## src/rtl/i8080_pkg.sv

```systemverilog
// Shared command and state encodings for the 8080 address counters (PC, SP)
// and the control unit that drives them.
package i8080_pkg;

    typedef enum logic [2:0] {
        CMD_NOP  = 3'd0,
        CMD_INC  = 3'd1,
        CMD_DEC  = 3'd2,
        CMD_SET  = 3'd3,
        CMD_LOAD = 3'd4,
        CMD_OUT  = 3'd5
    } cmd_e;

    typedef enum logic [1:0] {
        ST_IDLE = 2'd0,
        ST_LOAD = 2'd1,
        ST_OUT  = 2'd2
    } state_e;

endpackage

```

## src/rtl/addr_counter.sv

```systemverilog
// Address counter with INC/DEC/SET and byte-serial LOAD/OUT over a DATA_W bus.
// Instantiated as both PC and SP; the command set used is up to the caller.
//
// state   | meaning
// ST_IDLE | ready for a command; INC/DEC/SET complete here in one cycle
// ST_LOAD | collecting bytes LSB first; idx_q == NBYTES is the done cycle
// ST_OUT  | presenting snapshot bytes LSB first on dat_o
module addr_counter
    import i8080_pkg::*;
#(
    parameter int              ADDR_W    = 16,
    parameter int              DATA_W    = 8,
    parameter logic [ADDR_W-1:0] RESET_VAL = '0
) (
    input  logic              clk50M_i,
    input  logic              rst_i,
    input  logic              cmd_valid_i,
    input  logic [2:0]        cmd_i,
    output logic              ready_o,
    input  logic [ADDR_W-1:0] addr_i,
    input  logic [DATA_W-1:0] dat_i,
    input  logic              dat_valid_i,
    output logic [DATA_W-1:0] dat_o,
    output logic              dat_oe_o,
    input  logic              dat_ready_i,
    output logic [ADDR_W-1:0] addr_o,
    output logic              done_o
);

    localparam int NBYTES = ADDR_W / DATA_W;
    localparam int IDX_W  = $clog2(NBYTES + 1);

    if (ADDR_W == 0 || (ADDR_W % DATA_W) != 0) begin : g_bad_width
        $error("addr_counter: ADDR_W must be a nonzero multiple of DATA_W");
    end

    state_e              state_q, state_d;
    logic [IDX_W-1:0]    idx_q, idx_d;
    logic [ADDR_W-1:0]   addr_q, addr_d;
    logic [ADDR_W-1:0]   shadow_q, shadow_d;
    logic [DATA_W-1:0]   dat_o_q, dat_o_d;
    logic                dat_oe_q, dat_oe_d;
    logic                done_q, done_d;
    logic [ADDR_W-1:0]   shift_in;
    cmd_e                cmd;

    assign cmd = cmd_e'(cmd_i);

    // Bytes enter at the top and move down, so after NBYTES beats byte 0 sits at the LSB.
    assign shift_in = (shadow_q >> DATA_W) | (ADDR_W'(dat_i) << (ADDR_W - DATA_W));

    always_comb begin
        state_d  = state_q;
        idx_d    = idx_q;
        addr_d   = addr_q;
        shadow_d = shadow_q;
        dat_o_d  = '0;
        dat_oe_d = 1'b0;
        done_d   = 1'b0;
        unique case (state_q)
            ST_IDLE: begin
                if (cmd_valid_i) begin
                    case (cmd)
                        CMD_INC: begin
                            addr_d = addr_q + ADDR_W'(1);
                            done_d = 1'b1;
                        end
                        CMD_DEC: begin
                            addr_d = addr_q - ADDR_W'(1);
                            done_d = 1'b1;
                        end
                        CMD_SET: begin
                            addr_d = addr_i;
                            done_d = 1'b1;
                        end
                        CMD_LOAD: begin
                            state_d  = ST_LOAD;
                            idx_d    = '0;
                            shadow_d = '0;
                        end
                        CMD_OUT: begin
                            state_d  = ST_OUT;
                            idx_d    = '0;
                            shadow_d = addr_q >> DATA_W;
                            dat_o_d  = addr_q[DATA_W-1:0];
                            dat_oe_d = 1'b1;
                        end
                        default: ;
                    endcase
                end
            end
            ST_LOAD: begin
                if (idx_q == IDX_W'(NBYTES)) begin
                    state_d = ST_IDLE;
                    idx_d   = '0;
                    done_d  = 1'b1;
                end else if (dat_valid_i) begin
                    shadow_d = shift_in;
                    idx_d    = idx_q + IDX_W'(1);
                    if (idx_q == IDX_W'(NBYTES - 1)) begin
                        addr_d = shift_in;
                    end
                end
            end
            ST_OUT: begin
                dat_o_d  = dat_o_q;
                dat_oe_d = 1'b1;
                if (dat_ready_i) begin
                    if (idx_q == IDX_W'(NBYTES - 1)) begin
                        state_d  = ST_IDLE;
                        idx_d    = '0;
                        dat_o_d  = '0;
                        dat_oe_d = 1'b0;
                        done_d   = 1'b1;
                    end else begin
                        idx_d    = idx_q + IDX_W'(1);
                        dat_o_d  = shadow_q[DATA_W-1:0];
                        shadow_d = shadow_q >> DATA_W;
                    end
                end
            end
            default: state_d = ST_IDLE;
        endcase
    end

    always_ff @(posedge clk50M_i) begin
        if (rst_i) begin
            state_q  <= ST_IDLE;
            idx_q    <= '0;
            addr_q   <= RESET_VAL;
            shadow_q <= '0;
            dat_o_q  <= '0;
            dat_oe_q <= 1'b0;
            done_q   <= 1'b0;
        end else begin
            state_q  <= state_d;
            idx_q    <= idx_d;
            addr_q   <= addr_d;
            shadow_q <= shadow_d;
            dat_o_q  <= dat_o_d;
            dat_oe_q <= dat_oe_d;
            done_q   <= done_d;
        end
    end

    assign ready_o  = (state_q == ST_IDLE);
    assign addr_o   = addr_q;
    assign dat_o    = dat_o_q;
    assign dat_oe_o = dat_oe_q;
    assign done_o   = done_q;

endmodule

```

## config.mk

```make
export PLATFORM = asap7
export DESIGN_NAME = addr_counter
export DESIGN_NICKNAME = d
export VERILOG_FILES = /design/src/rtl/i8080_pkg.sv /design/src/rtl/addr_counter.sv
export SDC_FILE = /design/constraint.sdc
export NUM_CORES = 1
export LEC_CHECK = 0
export BUFFER_PORTS_ARGS = -buffer_cell BUFx2_ASAP7_75t_R
export CAP_MARGIN = 20
export CORE_MARGIN = 1
export CORE_UTILIZATION = 40
export CORNER = TC
export CTS_BUF_LIST = BUFx2_ASAP7_75t_R
export DETAILED_ROUTE_END_ITERATION = 8
export GPL_ROUTABILITY_DRIVEN = 0
export SYNTH_ARGS = -nofsm -noshare
export SYNTH_HDL_FRONTEND = slang
export SYNTH_SLANG_ARGS = --single-unit
```

## constraint.sdc

```tcl
# times in ps, capacitances in fF
create_clock -name clk50M_i -period 350 [get_ports clk50M_i]
set_input_delay 35 -clock clk50M_i [delete_from_list [all_inputs] [get_ports clk50M_i]]
set_output_delay 35 -clock clk50M_i [all_outputs]
set_load 0.5 [all_outputs]
```

Word level (Yosys, flattened, before mapping)

Cells that the tools add are included.

Bits of input ports: 32
Flip-flop bits (word level): 46
Logic and storage cells: 83
Output and inout bits: 27

Mux-type cells: 42
Bitwise gates (word level): 1
Reduce and logical (&&, ||, !) cells: 9
Eq/ne operators: 21
$add $sub $neg: 3

Operators with widths:

| cell                                                                   | count |
|---|---|
| 16-bit two-way mux                                                     | 9 |
| 16-bit one-hot mux with 3 select lines                                 | 2 |
| 16-bit one-hot mux with 2 select lines                                 | 2 |
| 8-bit two-way mux                                                      | 4 |
| 2-bit two-way mux                                                      | 10 |
| 2-bit != test (second input constant)                                  | 9 |
| 16-bit by 1-bit adder with 16-bit output (second input constant)       | 1 |
| 8-bit by 16-bit bitwise OR with 16-bit output                          | 1 |
| 8-bit one-hot mux with 2 select lines                                  | 1 |
| 16-bit by 1-bit subtractor with 16-bit output (second input constant)  | 1 |
| 2-bit one-hot mux with 3 select lines                                  | 2 |
| 5-bit AND reduction                                                    | 2 |
| 1-bit two-way mux                                                      | 9 |
| 7-bit AND reduction                                                    | 1 |
| 3-bit by 2-bit equality test with 1-bit output (second input constant) | 2 |
| 3-bit equality test (second input constant)                            | 2 |
| 6-bit AND reduction                                                    | 1 |
| 2-bit by 1-bit equality test with 1-bit output (second input constant) | 2 |
| 2-bit equality test (second input constant)                            | 2 |
| 4-bit by 1-bit != test with 1-bit output (second input constant)       | 1 |
| 2-bit one-hot mux with 2 select lines                                  | 1 |
| 3-bit by 1-bit equality test with 1-bit output (second input constant) | 1 |
| 3-bit by 1-bit != test with 1-bit output (second input constant)       | 1 |
| 3-bit != test (second input constant)                                  | 1 |
| 8 further kinds                                                        | 8 |

Depth between registers and ports, before layout

Gate-level depths: netlist of run 1.

Word-level depth: 5
Mapped depth: 12
Depth with buffers taken out: 10

Worst setup path after synthesis of run 1

Ideal clock, no wire load.

Kind: in2reg
Start point: input cmd_i[1]
End point: register addr_q[8] (netlist: addr_o[8])
Stages: 12
Arrival time: 372.1 ps
Data required time: 329.9 ps
Buffers on the path: 2
Slack: -42.2 ps
Library setup time: 20.1 ps
Cell sequence: BUFx6f INVx3 OR3x2 INVx2 BUFx6f FAx1 AND2x2 OR4x1 AO221x1 AO221x1 XNOR2x2 OA211x2

Longest elaborated chain between the ends: 4
Elaborated cells between the ends (all ways): 8
Classes of those cells: eq/ne (4); mux (3); reduce/logical (1)

Ends and longest elaborated chain:

| item                                                                                                                    | RTL line            | RTL |
|---|---|---|
| start, declared                                                                                                         | addr_counter.sv:18  | `input logic [2:0] cmd_i,` |
| 3-bit by 2-bit equality test with 1-bit output / 3-bit by 1-bit equality test with 1-bit output (equally long branches) | addr_counter.sv:63  | `case (cmd)` |
| 16-bit one-hot mux with 3 select lines                                                                                  | addr_counter.sv:63  |  |
| 16-bit two-way mux                                                                                                      | addr_counter.sv:62  | `if (cmd_valid_i) begin` |
| 16-bit one-hot mux with 2 select lines                                                                                  | addr_counter.sv:60  | `unique case (state_q)` |
| end signal, assigned                                                                                                    | addr_counter.sv:138 | `addr_q <= addr_d;` |
| end, declared                                                                                                           | addr_counter.sv:39  | `logic [ADDR_W-1:0] addr_q, addr_d;` |

Several ways; a longest one is shown, not always the timed one. The select of a mux whose other input is x is not followed.
A chain may end at the register's enable or synchronous reset.

Worst setup path after layout of run 1

Start point: register addr_q[1] (netlist: addr_o[1])
End point: register addr_q[8] (netlist: addr_o[8])

Longest elaborated chain between the ends: 4
Elaborated cells between the ends (all ways): 5
Classes of those cells: add/sub (2); mux (3)

Ends and longest elaborated chain:

| item                                                                                                             | RTL line |
|---|---|
| 16-bit by 1-bit subtractor with 16-bit output / 16-bit by 1-bit adder with 16-bit output (equally long branches) | addr_counter.sv:69, addr_counter.sv:65 |
| 16-bit one-hot mux with 3 select lines *                                                                         | addr_counter.sv:63 |
| 16-bit two-way mux *                                                                                             | addr_counter.sv:62 |
| 16-bit one-hot mux with 2 select lines *                                                                         | addr_counter.sv:60 |

Every way passes the cells marked *; elsewhere a longest branch is shown, timed or not. The select of a mux whose other input is x is not followed.

==> flow_metrics.py, run 1 <==
metrics = {
    "grt": {
        "gr-total-overflow": 0,
        "grt_pass1_wl_um": 2050,
        "grt_pass1_vias": 3943,
        "grt_max_degree": 39,
        "grt_use_total_pct": 9.00,
    },
    "logic_synthesis": {
        "synth_largest_area_cell": "DFFHQNx1",
        "syn_area_um2": 53.5,
        "synthDistinctLibCells": 41,
        "syn-num-nets": 471,
        "synthFlopType": "DFFHQNx1",
        "synthTopCellsByArea": "DFFHQNx1 25%, OA211x2 7.6%, OA21x2 6.7%",
        "seq_area_frac_synth_pct": 25.1,
        "async_flop_share_pct": 0,
        "synthCells": 438,
        "syn_area_per_cell_um2": 0.122,
        "ys_ff_latch": 46,
        "synth_warnings": 1,
        "synth_top_area_share_pct": 25.1,
    },
    "power": {
        "p_per_area_mw_per_mm2": 6670,
        "p_leak_uw": 0.0551,
        "vdd_drop_max_mv": 2.02,
    },
    "worst_setup_path": {
        "setup.worst_path.class": "flop to flop",
        "startpoint_type": "flop",
        "worst-endpoint-required_ps": 397,
        "crit_path_end_kind": "flop",
        "worstPathArrival_ps": 360,
        "critPathMaxFanout": 4,
    },
    "layout": {
        "final_area_um2": 59.8,
        "fill_cells": 690,
        "num-nets-final": 522,
        "mostFrequentLayoutCells": "64 x BUFx2, 46 x DFFHQNx1, 40 x INVx1",
        "drive_gt1_share_pct": 44.3,
        "final_common_cell": "BUFx2",
        "diodes": 0,
        "area_growth_pct": 11.7,
    },
    "clock_network": {
        "ctsResizeCount": 0,
        "clockBufferDepth": 2,
        "cts_tree": "built",
        "numCtsBuffers": 5,
        "cts_setup_buffers": 0,
        "clock_tree.root_cell": "BUFx2",
        "htree_levels": 2,
        "clock_latency_ps": 58,
        "hold_buffers": 0,
        "clkTransAtPathRegs_ps": 46,
        "clock_sinks": 46,
    },
    "detailed_routing": {
        "ant_nets": 0,
        "wl_um": 1350,
        "vias": 4306,
        "vias_per_cell": 7.50,
        "wl_per_cell_um": 2.34,
        "first_pass_iters": 4,
        "drcViolationCount": 0,
        "first_iter_violations": 95,
    },
    "placement": {
        "dp_slack_ps": 11.1,
        "placed_area_um2": 59.2,
        "portBuffers": 58,
        "hpwl_um": 1010,
    },
    "die": {
        "die_h_um": 13.6,
        "core_um2": 130,
        "die_area_um2": 184,
        "num_rows": 42,
        "start_util_pct": 41.0,
        "die_width_um": 13.6,
        "ios": 59,
    },
    "status": {
        "run_status": "completed",
    },
    "sta": {
        "min_period_ps": 312,
        "rsz0062_at_grt": "false",
        "fin_crit_sh_pct": 89.2,
        "skew_ps": 5.38,
        "finalSetupViolations": 0,
        "worst_slew_pin_slew_ps": 127,
        "setup_slack_ps": 37.7,
        "fmax_mhz": 3200,
        "maxSlewHeadroom_pct": 60.3,
        "finalHoldViolCount": 0,
        "fin_setup_tns_ps": 0,
        "slew_viol_final": 0,
    },
    "job": {
        "drv_cap": 0,
    },
    "worst_hold_path": {
        "min_path_type": "input port to flop",
    },
}
layout make-up:
cell class	instances	area, µm²	share of cell area, %
repair buffers	84	6.56	11.0
inverters	43	2.00	3.34
flip-flops and latches	46	13.4	22.4
clock buffers	6	0.437	0.732
clock inverters	2	0.160	0.268
well taps	84	2.45	4.10
multi-input cells	309	34.8	58.2
registers in the layout, indices dropped and copies added, names as in the netlist:
name      count
idx_q         2
shadow_q     16
dat_o         8
addr_o       16
dat_oe_o      1
state_q       2
done_o        1
per-layer routing:
metal	wire length, µm	up-vias	share of wire, %	GRT usage [%]
M7	0	-	0	0
M4	106	42	7.9	1.91
M2	520	2346	39	20.4
M6	0	0	0	0
M5	35	0	2.6	2.02
M1	-	1671	-	-
M3	682	247	51	19.1
synth_stat cells, types with 6 or more instances:
master    count
OR3x1        21
AND4x1       10
OAI21x1       9
DFFHQNx1     46
OAI22x1      18
BUFx3         7
OA211x2      35
AO21x1       21
OR2x2         6
NOR2x1       10
AOI21x1       7
OR4x1        13
AND2x2       13
XNOR2x2      19
INVx1        40
NAND2x1      36
BUFx2        27
AND3x1       18
OA21x2       35
cells by family after synthesis:
group	after synthesis	synth area share [%]
compound gates	148	33.7
simple gates	139	24.5
buf+inv	83	9.99
flops	46	25.1
xor+xnor	21	6.35
fa+ha+maj	1	0.381
path summary, 6_finish.rpt:
path	start	end	slack, ps	cells past startpoint
min reg2reg	shadow_q[12]	shadow_q[4]	79	2
max	addr_o[1]	addr_o[8]	38	8
max reg2reg	addr_o[1]	addr_o[8]	38	8
min	rst_i	addr_o[6]	3	2
stage by stage:
stage / hold WS, ps / power [µW] / utilization, % / instances
final: 3.09 / 399 / 45.8 / 574
after floorplan: 57.6 / 305 / - / 438
after CTS: 2.95 / 398 / 45.8 / 574
after global placement: 74.2 / 330 / 45.4 / 566
after global routing: 3.72 / 410 / 45.8 / 574
after detailed placement: 74.8 / 331 / 45.4 / 566
critical path, stage by stage (launching register included):
cell      delay (ps)
DFFHQNx1          62
INVx1             25
FAx1              27
AND2x2            28
OR4x1             41
AO221x1           33
AO221x1           32
XNOR2x2           29
OA211x2           24
where the power goes:
part | total, µW | internal (µW) | switching (µW)
registers | 184 | 170 | 13.5
clock network | 74.7 | 20.1 | 54.6
logic | 140 | 70.6 | 69.3
No activity file was read; power rests on OpenSTA's default activity.
==> inputs of run 2 (changes only) <==
--- a/config.mk
+++ b/config.mk
@@ -5,6 +5,7 @@
 export SDC_FILE = /design/constraint.sdc
 export NUM_CORES = 1
 export LEC_CHECK = 0
+export ABC_AREA = 1
 export BUFFER_PORTS_ARGS = -buffer_cell BUFx2_ASAP7_75t_R
 export CAP_MARGIN = 20
 export CORE_MARGIN = 1
@@ -12,7 +13,6 @@
 export CORNER = TC
 export CTS_BUF_LIST = BUFx2_ASAP7_75t_R
 export DETAILED_ROUTE_END_ITERATION = 8
-export GPL_ROUTABILITY_DRIVEN = 0
 export SYNTH_ARGS = -nofsm -noshare
 export SYNTH_HDL_FRONTEND = slang
 export SYNTH_SLANG_ARGS = --single-unit
==> run 2 against run 1 <==
Against the previous run:
- register-to-register slack got worse by 27 ps
- first-iteration DRC count is 37% higher
- synthesized cell count did not move
- sequential cell count is the same
- critical path type unchanged
- critical endpoint is now addr_o[14]
- largest cell class unchanged
==> flow_metrics.py, run 2 <==
metrics = {
    "die": {
        "die_h_um": 13.3,
        "core_um2": 124,
        "ios": 59,
        "start_util_pct": 41.1,
        "die_width_um": 13.3,
        "die_area_um2": 177,
        "num_rows": 41,
    },
    "clock_network": {
        "clkTransAtPathRegs_ps": 50,
        "clock_tree.root_cell": "BUFx2",
        "htree_levels": 2,
        "clock_latency_ps": 60,
        "clock_sinks": 46,
        "numCtsBuffers": 5,
        "cts_tree": "built",
        "ctsResizeCount": 0,
        "clockBufferDepth": 2,
    },
    "layout": {
        "multi_input_area_um2": 32.4,
        "final_common_cell": "BUFx2",
        "num-nets-final": 535,
        "fill_cells": 692,
        "mostFrequentLayoutCells": "71 x BUFx2, 69 x INVx1, 46 x DFFHQNx1",
        "fin_cells": 585,
        "drive_gt1_share_pct": 39.4,
        "area_growth_pct": 14.2,
        "register_area_um2": 13.4,
        "diodes": 0,
    },
    "detailed_routing": {
        "ant_nets": 0,
        "wl_per_cell_um": 2.01,
        "wl_um": 1180,
        "vias": 3982,
        "drcViolationCount": 0,
        "vias_per_cell": 6.81,
        "first_pass_iters": 4,
        "first_iter_violations": 130,
    },
    "power": {
        "p_leak_uw": 0.0529,
        "pwr-share-seq_pct": 42.0,
        "total_power_uw": 471,
        "power.share.clock_pct": 16.6,
        "vdd_drop_max_mv": 3.00,
        "switching_share_pct": 37.2,
        "power.switching_uw": 176,
        "p_per_area_mw_per_mm2": 8080,
        "pwr-share-comb_pct": 41.4,
        "p_int_uw": 296,
    },
    "worst_setup_path": {
        "cpMostUsedCell": "AO21x1",
        "startpoint_type": "flop",
        "cp_cell_sequence": "INVx4, NOR2x2, INVx5, OR3x1, OA21x2, AO21x1, BUFx3, AO21x1, AOI21x1",
        "crit_path_max_incr_delay_ps": 75,
        "critPathMaxFanout": 24,
        "crit_family": "compound AO/OA/AOI/OAI gates",
        "setup.worst_path.class": "flop to flop",
        "ff2ff_setup_slack_ps": 11,
        "worstPathArrival_ps": 385,
        "crit_buf_inv": 3,
        "worst-endpoint-required_ps": 396,
        "slowest_stage": "DFFHQNx1",
        "crit_path_end_kind": "flop",
    },
    "placement": {
        "hpwl_um": 939,
        "dp_cells": 569,
        "portBuffers": 58,
        "routabilityCongestion": 0.557,
        "dp_slack_ps": 13.8,
    },
    "grt": {
        "grt_use_total_pct": 8.18,
        "grt_pass1_wl_um": 1850,
        "grtUsagem2_pct": 20.5,
        "busiest_layer": "M2",
        "m4_usage_pct": 1.86,
        "gr-total-overflow": 0,
        "gr-usage-m3_pct": 15.8,
        "grt_max_degree": 26,
        "grt_pass1_vias": 3683,
    },
    "sta": {
        "maxSlewHeadroom_pct": 69.0,
        "rsz0062_at_grt": "false",
        "holdWs_ps": 6.25,
        "finalSetupViolations": 0,
        "slew_viol_final": 0,
        "fmax_mhz": 2950,
        "skew_ps": 6.45,
        "min_period_ps": 339,
        "fin_crit_sh_pct": 97.0,
        "fin_setup_tns_ps": 0,
        "worst_slew_pin_slew_ps": 99.3,
        "setup_slack_ps": 10.6,
        "finalHoldViolCount": 0,
    },
    "worst_hold_path": {
        "min_path_type": "input port to flop",
    },
    "logic_synthesis": {
        "ys_ff_latch": 46,
        "synth_fa_ha_area_share_pct": 0.399,
        "syn_area_um2": 51.1,
        "synth_comb_area_leader": "compound AO/OA/AOI/OAI gates",
        "yosysMostFrequentCell": "INVx1",
        "syn_area_per_cell_um2": 0.117,
        "synthTopCellsByCount": "69 x INVx1, 46 x DFFHQNx1, 36 x AO21x1, 36 x AOI21x1, 35 x OA21x2",
        "synth_top_area_share_pct": 26.2,
        "synth_compound_area_share_pct": 36.3,
        "synth_largest_area_cell": "DFFHQNx1",
        "async_flop_share_pct": 0,
        "syn-num-nets": 471,
        "synthFlopType": "DFFHQNx1",
        "synth_warnings": 1,
        "seq_area_frac_synth_pct": 26.2,
        "synthTopCellsByArea": "DFFHQNx1 26%, AOI21x1 8.2%, OA21x2 7.0%",
        "synth_xor_area_share_pct": 6.96,
        "synthCells": 438,
        "synthDistinctLibCells": 35,
        "synthSimpleGateAreaFrac_pct": 19.6,
    },
    "status": {
        "run_status": "completed",
    },
    "job": {
        "drv_cap": 0,
    },
}
==> run 2: cell types whose count changed in the layout (fill, tap and decap cells not counted), moves of 16 or more <==
cell / change
AOI21x1: +29
INVx1: +29
NAND2x1: -16
NOR2x1: +21
OAI22x1: -18
XNOR2x2: -18
XOR2x2: +19
==> run 2: final cells by class <==
type                       count  share of cell area [%]
multi-input combinational    297                    55.5
sequential                    46                    23.0
timing repair buffer          78                    10.1
clock buffer                   5                   0.625
clock inverter                 3                   0.850
tap                           82                    4.10
inverter                      74                    5.82
==> run 2: power groups by stage <==
stage	clock, µW	sequential, µW	combinational (µW)
final	78.3	198	195
after global routing	83.9	199	206
after CTS	79.2	198	196
after detailed placement	0	205	194
after global placement	0	206	194
after floorplan	0	204	163
==> run 2: kinds of logic (layout without fill, tap and decap cells) <==
family | count (synthesis) | in the layout
compound gates | 168 | 168
xor+xnor | 22 | 22
fa+ha+maj | 1 | 1
buf+inv | 95 | 160
flops | 46 | 46
simple gates | 106 | 106
==> run 2: per-layer routing <==
metal | wire (µm) | vias to the layer above | share of wire [%]
M1 | - | 1593 | -
M2 | 504 | 2146 | 43
M3 | 555 | 210 | 47
M4 | 88 | 33 | 7.5
M5 | 27 | 0 | 2.3
M6 | 0 | 0 | 0
M7 | 0 | - | 0
==> run 2: stage by stage <==
step | utilization (%) | cell area [µm²]
after floorplan | - | 51.1
after global placement | 45.8 | 56.9
after detailed placement | 45.8 | 56.9
after CTS | 46.9 | 58.3
after global routing | 46.9 | 58.3
final | 46.9 | 58.3
==> run 2: what timing repair did <==
item                                   CTS  global route
endpoints found under the hold margin    8             0
setup buffers                            0             0
hold buffers                             8             0
==> run 2: final timing paths <==
check                  start          to  cells after the start
setup / recovery  state_q[1]  addr_o[14]                      9
hold / removal    addr_i[13]  addr_o[13]                      4
setup reg to reg  state_q[1]  addr_o[14]                      9
hold reg to reg    addr_o[3]   addr_o[3]                      1
==> run 2: tightest hold or removal path, stage by stage <==
cell     delay (ps)
BUFx2            15
OA21x2           23
OAI21x1           7
AOI21x1           8
==> inputs of run 3 (changes only) <==
--- a/config.mk
+++ b/config.mk
@@ -13,6 +13,7 @@
 export CORNER = TC
 export CTS_BUF_LIST = BUFx2_ASAP7_75t_R
 export DETAILED_ROUTE_END_ITERATION = 8
+export PLACE_DENSITY = 0.73
 export SYNTH_ARGS = -nofsm -noshare
 export SYNTH_HDL_FRONTEND = slang
 export SYNTH_SLANG_ARGS = --single-unit
==> run 3 against run 2 <==
Against the previous run:
- sequential cell count did not move
- non-clock buffer count is the same
- setup slack improved by 7.0 ps
- register-to-register slack gained 7 ps
- design area is essentially flat
- global-route usage decreased by 0.56 points
- total power rose by 0.74%
- clock-buffer cell count stayed put
- via count up 0.30%
- fmax increased by 2.1%
==> flow_metrics.py, run 3 (same netlist as run 2, synthesis figures left out) <==
metrics = {
    "status": {
        "run_status": "completed",
    },
    "worst_setup_path": {
        "worst-endpoint-required_ps": 395,
        "critPathMaxFanout": 19,
        "startpoint_type": "flop",
        "worst-r2r-cell-count": 8,
        "slowest_stage": "DFFHQNx1",
        "crit_path_end_kind": "flop",
        "critical_path.reg2reg.endpoint": "addr_o[15]",
        "crit_path_max_incr_delay_ps": 85,
        "cp_cell_sequence": "NOR2x2, INVx5, OR3x1, OA21x2, AO21x1, BUFx3, AO21x1, AOI21x1",
        "worstPathArrival_ps": 378,
        "r2r-start": "state_q[0]",
        "setup.worst_path.class": "flop to flop",
        "cpMostUsedCell": "AO21x1",
        "ff2ff_setup_slack_ps": 18,
    },
    "worst_hold_path": {
        "min_path_type": "input port to flop",
        "min_to": "addr_o[14]",
        "min_from": "addr_i[14]",
        "hold_path_depth": 4,
    },
    "clock_network": {
        "clock_latency_ps": 60,
        "clockBufferDepth": 2,
        "clock_sinks": 46,
        "cts_tree": "built",
        "htree_levels": 2,
        "clkTransAtPathRegs_ps": 51,
        "clock_tree.root_cell": "BUFx2",
        "ctsResizeCount": 0,
        "numCtsBuffers": 5,
    },
    "job": {
        "drv_cap": 0,
    },
    "die": {
        "die_area_um2": 177,
        "ios": 59,
        "core_um2": 124,
        "die_h_um": 13.3,
        "die_width_um": 13.3,
        "num_rows": 41,
        "start_util_pct": 41.1,
    },
    "grt": {
        "gr-total-overflow": 0,
        "m4_usage_pct": 2.04,
        "grt_max_degree": 32,
        "busiest_layer": "M2",
        "grt_use_total_pct": 7.61,
        "grt_pass1_vias": 3583,
        "grtUsagem2_pct": 19.0,
        "grt_pass1_wl_um": 1760,
        "gr-usage-m3_pct": 14.8,
    },
    "layout": {
        "num-nets-final": 535,
        "drive_gt1_share_pct": 39.4,
        "final_common_cell": "BUFx2",
        "diodes": 0,
        "mostFrequentLayoutCells": "71 x BUFx2, 69 x INVx1, 46 x DFFHQNx1",
        "area_growth_pct": 14.3,
    },
    "sta": {
        "fin_crit_sh_pct": 95.0,
        "slew_viol_final": 0,
        "fin_setup_tns_ps": 0,
        "maxSlewHeadroom_pct": 46.7,
        "worst_slew_pin_slew_ps": 171,
        "skew_ps": 7.38,
        "finalSetupViolations": 0,
        "fmax_mhz": 3010,
        "finalHoldViolCount": 0,
        "rsz0062_at_grt": "false",
        "min_period_ps": 332,
    },
    "power": {
        "p_leak_uw": 0.0530,
        "p_per_area_mw_per_mm2": 8130,
        "total_power_uw": 475,
        "vdd_drop_max_mv": 4.26,
    },
    "placement": {
        "hpwl_um": 904,
        "routabilityCongestion": 0.566,
        "portBuffers": 58,
    },
    "detailed_routing": {
        "drcViolationCount": 0,
        "vias_per_cell": 6.83,
        "wl_per_cell_um": 1.90,
        "ant_nets": 0,
        "vias": 3994,
        "first_pass_iters": 4,
        "wl_um": 1110,
        "first_iter_violations": 102,
    },
}
## run 3: power by group
group          total, µW  leakage, µW  internal, µW  switching, µW
Sequential           198       0.0103           184           13.9
Combinational        195       0.0419          92.0            103
Clock               81.2     0.000790          21.3           59.9
## run 3: what timing repair did
| item | in CTS | in global routing |
|---|---|---|
| endpoints found under the hold margin | 8 | 0 |
| hold buffers | 8 | 0 |
| setup buffers | 0 | 0 |
## run 3: metrics by stage
step / utilization, % / instance area, µm² / hold WS [ps] / cells / setup slack [ps]
2_1_floorplan: - / 51.1 / 43.6 / 438 / 36.9
3_3_place_gp: 45.8 / 56.9 / 65.0 / 569 / 20.7
3_5_place_dp: 45.8 / 56.9 / 64.6 / 569 / 16.5
4_1_cts: 47.0 / 58.4 / 3.85 / 585 / 20.2
5_1_grt: 47.0 / 58.4 / 2.55 / 585 / 7.64
6_report: 47.0 / 58.4 / 5.23 / 585 / 17.6
## run 3: how the worst max path moves through the flow
stage	start	end	slack (ps)	cells after the start
after detailed placement	cmd_i[1]	addr_o[15]	16	12
after floorplan	state_q[1]	shadow_q[15]	37	9
after global routing	state_q[0]	shadow_q[15]	8	6
after global placement	cmd_i[1]	addr_o[15]	21	12
after CTS	state_q[0]	addr_o[15]	20	8
final	state_q[0]	addr_o[15]	18	8
## run 3: final cells by class
type | count | area (µm²)
repair buffers | 78 | 5.92
clock inverters | 3 | 0.554
fillers | 654 | 65.9
flip-flops and latches | 46 | 13.4
inverters | 74 | 3.40
well taps | 82 | 2.39
clock buffers | 5 | 0.365
multi-input cells | 297 | 32.4
## run 3: metal layers
layer	share of wire [%]	wire length (µm)
M2	42	463
M3	47	519
M4	9.6	107
M5	2.1	23
M6	0	0
M7	0	0
## run 3: worst max-delay path, delay by kind of cell (launching register included)
family                 cells  cell delay (ps)
AO/OA/AOI/OAI              4              106
AND/OR/NAND/NOR            2               62
flip-flops                 1               85
buffers and inverters      2               60
